`src/rtl/bcd_seg_scan_if.sv`:
```
// Digit inputs and display outputs of the two-digit scan driver.
// The master side feeds BCD digits; the slave side is the driver itself.
interface bcd_seg_scan_if;
   logic [3:0] d1;
   logic [3:0] d0;
   logic       load;
   logic       lz_blank;
   logic [6:0] seg;
   logic [1:0] an;
   logic       frame;
   logic       pending;

   modport master (
      output d1, d0, load, lz_blank,
      input  seg, an, frame, pending
   );

   modport slave (
      input  d1, d0, load, lz_blank,
      output seg, an, frame, pending
   );
endinterface

```
`src/rtl/bcd_seg_scan.sv`:
```
// Time-multiplexed two-digit common-anode 7-segment driver with a
// double-buffered digit pair, per-slot dark gap and leading-zero blanking.
module bcd_seg_scan #(
   parameter int unsigned DIV   = 50000,
   parameter int unsigned BLANK = 500
) (
   input  logic           i_clk,
   input  logic           i_rst,
   bcd_seg_scan_if.slave  bus
);

   localparam int unsigned CW = $clog2(DIV);
   localparam logic [CW-1:0] CntLast = CW'(DIV - 1);

   typedef enum logic {StOnes, StTens} state_e;

   state_e        state_q, state_d;
   logic [CW-1:0] cnt_q, cnt_d;
   logic [3:0]    act1_q, act1_d, act0_q, act0_d;
   logic [3:0]    sh1_q, sh1_d, sh0_q, sh0_d;
   logic          pending_q, pending_d;
   logic [6:0]    seg_q, seg_d;
   logic [1:0]    an_q, an_d;
   logic          frame_q, frame_d;
   logic          last, boundary;

   // Active-low {g,f,e,d,c,b,a}; non-decimal codes show a dash.
   function automatic logic [6:0] dec(input logic [3:0] v);
      logic [6:0] s;
      unique case (v)
         4'd0:    s = 7'h40;
         4'd1:    s = 7'h79;
         4'd2:    s = 7'h24;
         4'd3:    s = 7'h30;
         4'd4:    s = 7'h19;
         4'd5:    s = 7'h12;
         4'd6:    s = 7'h02;
         4'd7:    s = 7'h78;
         4'd8:    s = 7'h00;
         4'd9:    s = 7'h10;
         default: s = 7'h3F;
      endcase
      return s;
   endfunction

   always_comb begin
      last      = (cnt_q == CntLast);
      boundary  = last && (state_q == StTens);
      cnt_d     = last ? '0 : cnt_q + CW'(1);
      state_d   = state_q;
      if (last) state_d = (state_q == StOnes) ? StTens : StOnes;

      act1_d    = act1_q;
      act0_d    = act0_q;
      sh1_d     = sh1_q;
      sh0_d     = sh0_q;
      pending_d = pending_q;
      // Promotion uses the old shadow, so a colliding load stays pending.
      if (boundary && pending_q) begin
         act1_d    = sh1_q;
         act0_d    = sh0_q;
         pending_d = 1'b0;
      end
      if (bus.load) begin
         sh1_d     = bus.d1;
         sh0_d     = bus.d0;
         pending_d = 1'b1;
      end

      // Outputs follow the post-update counter so they never lag a slot edge.
      seg_d   = 7'h7F;
      an_d    = 2'b11;
      frame_d = boundary;
      if (32'(cnt_d) >= BLANK) begin
         if (state_d == StOnes) begin
            an_d  = 2'b10;
            seg_d = dec(act0_d);
         end else if (!(bus.lz_blank && (act1_d == 4'd0))) begin
            an_d  = 2'b01;
            seg_d = dec(act1_d);
         end
      end
   end

   always_ff @(posedge i_clk) begin
      if (i_rst) begin
         state_q   <= StOnes;
         cnt_q     <= '0;
         act1_q    <= '0;
         act0_q    <= '0;
         sh1_q     <= '0;
         sh0_q     <= '0;
         pending_q <= 1'b0;
         seg_q     <= 7'h7F;
         an_q      <= 2'b11;
         frame_q   <= 1'b0;
      end else begin
         state_q   <= state_d;
         cnt_q     <= cnt_d;
         act1_q    <= act1_d;
         act0_q    <= act0_d;
         sh1_q     <= sh1_d;
         sh0_q     <= sh0_d;
         pending_q <= pending_d;
         seg_q     <= seg_d;
         an_q      <= an_d;
         frame_q   <= frame_d;
      end
   end

   assign bus.seg     = seg_q;
   assign bus.an      = an_q;
   assign bus.frame   = frame_q;
   assign bus.pending = pending_q;

endmodule
```
`src/flat_wrapper.sv`:
```
// flat-port wrapper written by rule: the top's interface ports become plain ports
module bcd_seg_scan_flat 
#(
   parameter int unsigned DIV   = 50000,
   parameter int unsigned BLANK = 500
)
  (i_clk, i_rst, bus_d1, bus_d0, bus_load, bus_lz_blank, bus_seg, bus_an, bus_frame, bus_pending);
  bcd_seg_scan_if bus_i ();
  input  logic i_clk;
  input  logic i_rst;
  input wire logic [$bits(bus_i.d1)-1:0] bus_d1;
  input wire logic [$bits(bus_i.d0)-1:0] bus_d0;
  input wire logic [$bits(bus_i.load)-1:0] bus_load;
  input wire logic [$bits(bus_i.lz_blank)-1:0] bus_lz_blank;
  output wire logic [$bits(bus_i.seg)-1:0] bus_seg;
  output wire logic [$bits(bus_i.an)-1:0] bus_an;
  output wire logic [$bits(bus_i.frame)-1:0] bus_frame;
  output wire logic [$bits(bus_i.pending)-1:0] bus_pending;
  assign bus_i.d1 = bus_d1;
  assign bus_i.d0 = bus_d0;
  assign bus_i.load = bus_load;
  assign bus_i.lz_blank = bus_lz_blank;
  assign bus_seg = bus_i.seg;
  assign bus_an = bus_i.an;
  assign bus_frame = bus_i.frame;
  assign bus_pending = bus_i.pending;
  bcd_seg_scan #(.DIV(DIV), .BLANK(BLANK)) u_core (.i_clk(i_clk), .i_rst(i_rst), .bus(bus_i));
endmodule
```
`config.mk`:
```
export PLATFORM = ihp-sg13g2
export DESIGN_NAME = bcd_seg_scan_flat
export DESIGN_NICKNAME = d
export VERILOG_FILES = /design/src/rtl/bcd_seg_scan_if.sv /design/src/rtl/bcd_seg_scan.sv /design/src/flat_wrapper.sv
export SDC_FILE = /design/constraint.sdc
export NUM_CORES = 1
export LEC_CHECK = 0
export BUFFER_PORTS_ARGS = -buffer_cell sg13g2_buf_2
export CAP_MARGIN = 10
export CORE_UTILIZATION = 55
export DETAILED_ROUTE_END_ITERATION = 6
export PLACE_DENSITY_LB_ADDON = 0.3
export SLEW_MARGIN = 0
export SYNTH_ARGS = -nofsm -noshare
export SYNTH_HDL_FRONTEND = slang
export SYNTH_SLANG_ARGS = --single-unit
export TNS_END_PERCENT = 100
```
`constraint.sdc`:
```
create_clock -name i_clk -period 2.48 [get_ports i_clk]
set_input_delay 0.372 -clock i_clk [delete_from_list [all_inputs] [get_ports i_clk]]
set_output_delay 0.372 -clock i_clk [all_outputs]
set_load 0.005 [all_outputs]
```
Yosys cells after proc, flatten, opt, wreduce, memory -nomap -nowiden
Memory sizes are Yosys's and may differ from the RTL's.
Cells that the tools add are included.

word-level totals
  register bits = 44
  ROM bits = 224
  input bits = 12
  output and inout port bits = 11
  memories kept = 2

operators by class
  add/subtract/negate cells = 1
  magnitude comparators = 1
  eq/ne operators = 1
  mux-type cells = 11
  bitwise gates (word level) = 2
  reductions and logical operators = 7

memory list
  memory            depth  bits a word  read ports  clocked after memory_dff  write ports  line                RTL
  (name not given)  16     7            1           0                         0            bcd_seg_scan.sv:30  unique case (v)
  (name not given)  16     7            1           0                         0            bcd_seg_scan.sv:30

operator list
  kind                     count
  $add A16 B1 Y16 const B  1
  $eq A16 B16 Y1 const B   1
  $ge A16 B9 Y1 const B    1
  $mux W16                 1
  $mux W7                  2
  $mux W4                  2
  $mux W1                  5
  $logic_not A4 Y1         1
  $logic_and A1 B1 Y1      3
  $reduce_or A3 Y1         1
  $mux W2                  1
  $not A1 Y1               2
  $reduce_bool A2 Y1       1
  $reduce_or A2 Y1         1

Longest topological paths before layout
  depth in word-level cells = 8
  gate-level depth with buffers = 10

Least setup slack after synthesis
OpenSTA, ideal clock, no wires.

  kind = register to register
  start point = reg u_core.cnt_q[0]
  end point = reg u_core.seg_q[3], in the netlist u_core.bus.seg[3]
  library setup time = 132 ps
  arrival = 1326 ps
  data required time = 2348 ps
  slack = 1021 ps
  cell stages (with the launch flop) = 10
  path buffers = 3
  period minus slack after synthesis = 1459 ps
  cells stage by stage = dfrbpq_1 -> and4_1 -> buf_4 -> and4_1 -> buf_4 -> and3_1 -> buf_2 -> mux2_1 -> a221oi_1 -> nand3_1

on the way
  word-level cells in the longest chain between the ends = 8
  elaborated cells on any way between the ends = 17

ends and longest elaborated chain
  what                                                                     line                 RTL
  start, declared                                                          bcd_seg_scan.sv:18   logic [CW-1:0] cnt_q, cnt_d;
  start signal, assigned                                                   bcd_seg_scan.sv:99   cnt_q <= cnt_d;
  parallel branches: the longest is 8 deep, another holds $add A16 B1 Y16  n/a
  end signal, assigned                                                     bcd_seg_scan.sv:105  seg_q <= seg_d;
  end, declared                                                            bcd_seg_scan.sv:22   logic [6:0] seg_q, seg_d;

Parallel ways; which one is timed is not known.
A chain may end at the register's enable or synchronous reset.

Worst setup path after layout
  start point = reg u_core.cnt_q[0]
  end point = reg u_core.seg_q[1], in the netlist u_core.bus.seg[1]

The elaborated chain is that of the path after synthesis.

==> run_summary.xml <==
<?xml version="1.0" encoding="UTF-8"?>
<metrics>
  <group name="synthesis">
    <metric name="post_synth.cell_area_avg" unit="um^2">15.7</metric>
    <metric name="synth_simple_gate_area_share" unit="%">30.7</metric>
    <metric name="postSynthCellCount" unit="">296</metric>
    <metric name="synth_compound_gate_area_share" unit="%">11.1</metric>
    <metric name="share_of_yosys_cell_area_claimed_by_the_top_area_cell_type" unit="%">46.5</metric>
    <metric name="synth_seq_cells" unit="">44</metric>
    <metric name="synth.cell_area" unit="um^2">4630</metric>
    <metric name="synth.distinct_cells" unit="">31</metric>
    <metric name="yosysTopAreaCell" unit="">dfrbpq_1</metric>
    <metric name="post-synth-top-count-cell" unit="">dfrbpq_1</metric>
    <metric name="synth_area_leaders" unit="">dfrbpq_1, nand2_1, a21oi_1, nor2_1, nand2b_1</metric>
    <metric name="muxShareOfSynthArea" unit="%">1.96</metric>
    <metric name="count_of_synthesis_stage_warnings_from_yosys" unit="">1</metric>
    <metric name="ys_dominant_reg_cell" unit="">dfrbpq_1</metric>
    <metric name="fraction_of_synthesized_cell_area_in_xor_and_xnor_cells" unit="%">5.64</metric>
    <metric name="ys_seq_area_share" unit="%">46.5</metric>
    <metric name="largest_family_of_logic_cells_by_synthesized_area" unit="">simple AND/OR/NAND/NOR gates</metric>
    <metric name="synth_commonest_cells" unit="">dfrbpq_1, nand2_1, a21oi_1, nor2_1, nand2b_1</metric>
  </group>
  <group name="sta">
    <metric name="max_fanout_violation_count" unit="">0</metric>
    <metric name="rsz0062_at_grt" unit="">no</metric>
    <metric name="post-route-worst-setup-slack" unit="ns">0.740</metric>
    <metric name="timing.fmax" unit="MHz">575</metric>
    <metric name="setup_viol_count_final" unit="">0</metric>
    <metric name="final.setup.tns" unit="ns">0</metric>
    <metric name="finClkSkew" unit="ns">0.00596</metric>
    <metric name="finalCritPeriodShare" unit="%">70.2</metric>
    <metric name="worst_pin_slew" unit="ns">0.333</metric>
    <metric name="timing_max_transition_violations_final" unit="">0</metric>
    <metric name="hold_viol" unit="">0</metric>
    <metric name="timing.hold.ws" unit="ns">0.315</metric>
    <metric name="timing.final.crit_period" unit="ns">1.74</metric>
    <metric name="max-slew-margin-rel" unit="%">86.7</metric>
  </group>
  <group name="min_path">
    <metric name="hold_path_startpoint" unit="">bus_d1[0]</metric>
    <metric name="timing.hold.worst_path_depth" unit="">3</metric>
    <metric name="min_to" unit="">u_core.sh1_q[0]</metric>
    <metric name="worst_min_delay_path_class" unit="">in2reg</metric>
  </group>
  <group name="global_routing">
    <metric name="grtUsageTotal" unit="%">7.06</metric>
    <metric name="grt_first_pass_wirelength" unit="mm">12.8</metric>
    <metric name="first_global_vias" unit="">2157</metric>
    <metric name="grt_antenna_before_repair" unit="">0</metric>
    <metric name="congestion_overflow_gr" unit="">0</metric>
    <metric name="grt_max_degree" unit="">9</metric>
  </group>
  <group name="power">
    <metric name="total_leakage_power" unit="uW">0.184</metric>
    <metric name="power_density" unit="nW/um^2">248</metric>
    <metric name="maximum_vdd_ir_drop" unit="uV">5690</metric>
  </group>
  <group name="clock_tree">
    <metric name="cts_repair_resize_count" unit="">0</metric>
    <metric name="cts.reportedPaths.clkPinSlew" unit="ns">0.05</metric>
    <metric name="clkSinkCount" unit="">44</metric>
    <metric name="cts_htree_levels" unit="">3</metric>
    <metric name="cts_made_buffers" unit="">9</metric>
    <metric name="postCtsHoldBufs" unit="">0</metric>
    <metric name="ctsLongestPathBuffers" unit="">2</metric>
    <metric name="post_cts.repair.setup_buffers" unit="">0</metric>
    <metric name="clock_tree.root_cell" unit="">buf_4</metric>
    <metric name="cts_tree" unit="">built</metric>
    <metric name="worstSkewPairLatency" unit="ns">0.23</metric>
  </group>
  <group name="critical_path">
    <metric name="worst_path_required" unit="ns">2.57</metric>
    <metric name="worst_setup_path_start_kind" unit="">flop</metric>
    <metric name="largest_fanout_of_any_net_on_the_critical_path" unit="">6</metric>
    <metric name="crit-reg2reg-capture" unit="">u_core.bus.seg[1]</metric>
    <metric name="ff2ff_path_depth" unit="">6</metric>
    <metric name="timing.setup.critical_path_class" unit="">reg2reg</metric>
    <metric name="critical_path.endpoint_type" unit="">flop</metric>
    <metric name="reg2reg_setup_slack" unit="ns">0.74</metric>
    <metric name="signal_arrival_time_at_the_worst_endpoint" unit="ns">1.83</metric>
    <metric name="worstReg2RegStart" unit="">u_core.cnt_q[0]</metric>
  </group>
  <group name="finish">
    <metric name="final_layout_size_suffix_gt1_share" unit="%">9.97</metric>
    <metric name="syn2layout_area_growth" unit="%">13.3</metric>
    <metric name="nNetsFinal" unit="">381</metric>
    <metric name="antenna_cells_inserted" unit="">0</metric>
    <metric name="stdcell_area" unit="um^2">5250</metric>
  </group>
  <group name="floorplan">
    <metric name="std_cell_rows" unit="">23</metric>
    <metric name="chipHeight" unit="um">127</metric>
    <metric name="floorplan.core_area" unit="um^2">7930</metric>
    <metric name="taps" unit="">0</metric>
    <metric name="start_util" unit="%">58.4</metric>
    <metric name="die_w" unit="um">127</metric>
    <metric name="die-area" unit="um^2">16100</metric>
    <metric name="floorplan.io_pins" unit="">23</metric>
  </group>
  <group name="place">
    <metric name="io_buffer_count" unit="">22</metric>
    <metric name="standard_cell_area_after_detailed_placement" unit="um^2">5100</metric>
    <metric name="post-dp-hpwl" unit="mm">6.02</metric>
    <metric name="gp_routability_congestion" unit="">0.490</metric>
    <metric name="post-place-ws" unit="ns">0.774</metric>
  </group>
  <group name="route">
    <metric name="routed_wl" unit="mm">7.61</metric>
    <metric name="drtIter0Drc" unit="">81</metric>
    <metric name="vias_per_cell" unit="">5.88</metric>
    <metric name="drtAntennaViolNets" unit="">0</metric>
    <metric name="via_count" unit="">2181</metric>
    <metric name="drt_pre_antenna_iters" unit="">4</metric>
    <metric name="drc" unit="">0</metric>
    <metric name="route.detailed.wl_per_inst" unit="um">20.5</metric>
  </group>
  <group name="flow_run">
    <metric name="drv.max_cap_violation_count" unit="">0</metric>
  </group>
  <group name="outcome">
    <metric name="status" unit="">complete, no violations</metric>
  </group>
</metrics>
==> final cells by class <==
class,count,area (um^2)
Multi-Input combinational cell,228,2290
Fill cell,428,2680
Sequential cell,44,2160
Clock inverter,4,21.8
Inverter,8,43.5
Tie cell,44,319
Timing Repair Buffer,34,288
Clock buffer,9,131
==> routing by layer <==
metal   share of wire, %  GRT usage [%]  vias up  wire [um]
Metal5                 0              0        -          0
Metal3                48           11.8       46       3630
Metal1                 -              -     1169          -
Metal2                50           17.0      966       3770
Metal4               2.7         0.0297        0        203
==> cell families after synthesis <==
logic type / after synthesis
AO/OA/AOI/OAI: 52
XOR/XNOR: 18
buffers and inverters: 23
flip-flops: 44
multiplexers: 5
other: 1
AND/OR/NAND/NOR: 153
==> state kept, by name, summed over array words and instances, names as in the netlist <==
signal,cells
u_core.act0_q,4
u_core.state_q,1
u_core.bus.an,2
u_core.sh0_q,4
u_core.bus.seg,7
u_core.sh1_q,4
u_core.bus.pending,1
u_core.act1_q,4
u_core.bus.frame,1
u_core.cnt_q,16
==> how the worst max path moves through the flow <==
| stage | startpoint | endpoint | slack [ns] | cells past startpoint |
|---|---|---|---|---|
| global placement | u_core.cnt_q[0] | u_core.bus.seg[1] | 0.85 | 6 |
| finish | u_core.cnt_q[0] | u_core.bus.seg[1] | 0.74 | 6 |
| detailed placement | u_core.cnt_q[0] | u_core.bus.seg[1] | 0.77 | 6 |
| floorplan | u_core.cnt_q[0] | u_core.bus.seg[3] | 1.02 | 9 |
| CTS | u_core.cnt_q[0] | u_core.bus.seg[1] | 0.76 | 6 |
| global route | u_core.cnt_q[0] | u_core.bus.seg[1] | 0.61 | 6 |
==> power breakdown <==
part / switching [uW] / internal, uW / total (uW)
combinational: 29.9 / 20.7 / 50.7
sequential: 9.07 / 949 / 959
clock: 153 / 138 / 291
==> critical path, stage by stage, from the launching register on <==
cell	delay [ns]
dfrbpq_1	0.22
and4_1	0.25
nand4_1	0.25
o21ai_1	0.36
nand2_2	0.18
nor4_2	0.22
a22oi_1	0.11
==> cell usage in the layout (no fill, tap or decap), drive strengths merged, types with 5 or more instances in the layout <==
| master | instances |
|---|---|
| a21oi | 27 |
| and2 | 6 |
| and4 | 9 |
| buf | 43 |
| dfrbpq | 44 |
| inv | 12 |
| mux2 | 5 |
| nand2 | 34 |
| nand2b | 18 |
| nand3 | 14 |
| nand4 | 9 |
| nor2 | 26 |
| nor2b | 6 |
| nor3 | 13 |
| nor4 | 5 |
| o21ai | 14 |
| or2 | 5 |
| tiehi | 44 |
| xnor2 | 8 |
| xor2 | 10 |
==> metrics by stage <==
step | util (%) | std cells | power, uW
6_report | 66.2 | 371 | 1300
3_5_place_dp | 64.3 | 358 | 1020
2_1_floorplan | - | 339 | 1000
4_1_cts | 66.2 | 371 | 1310
5_1_grt | 66.2 | 371 | 1350
3_3_place_gp | 64.3 | 358 | 1020
(Power assumes the default switching activity.)
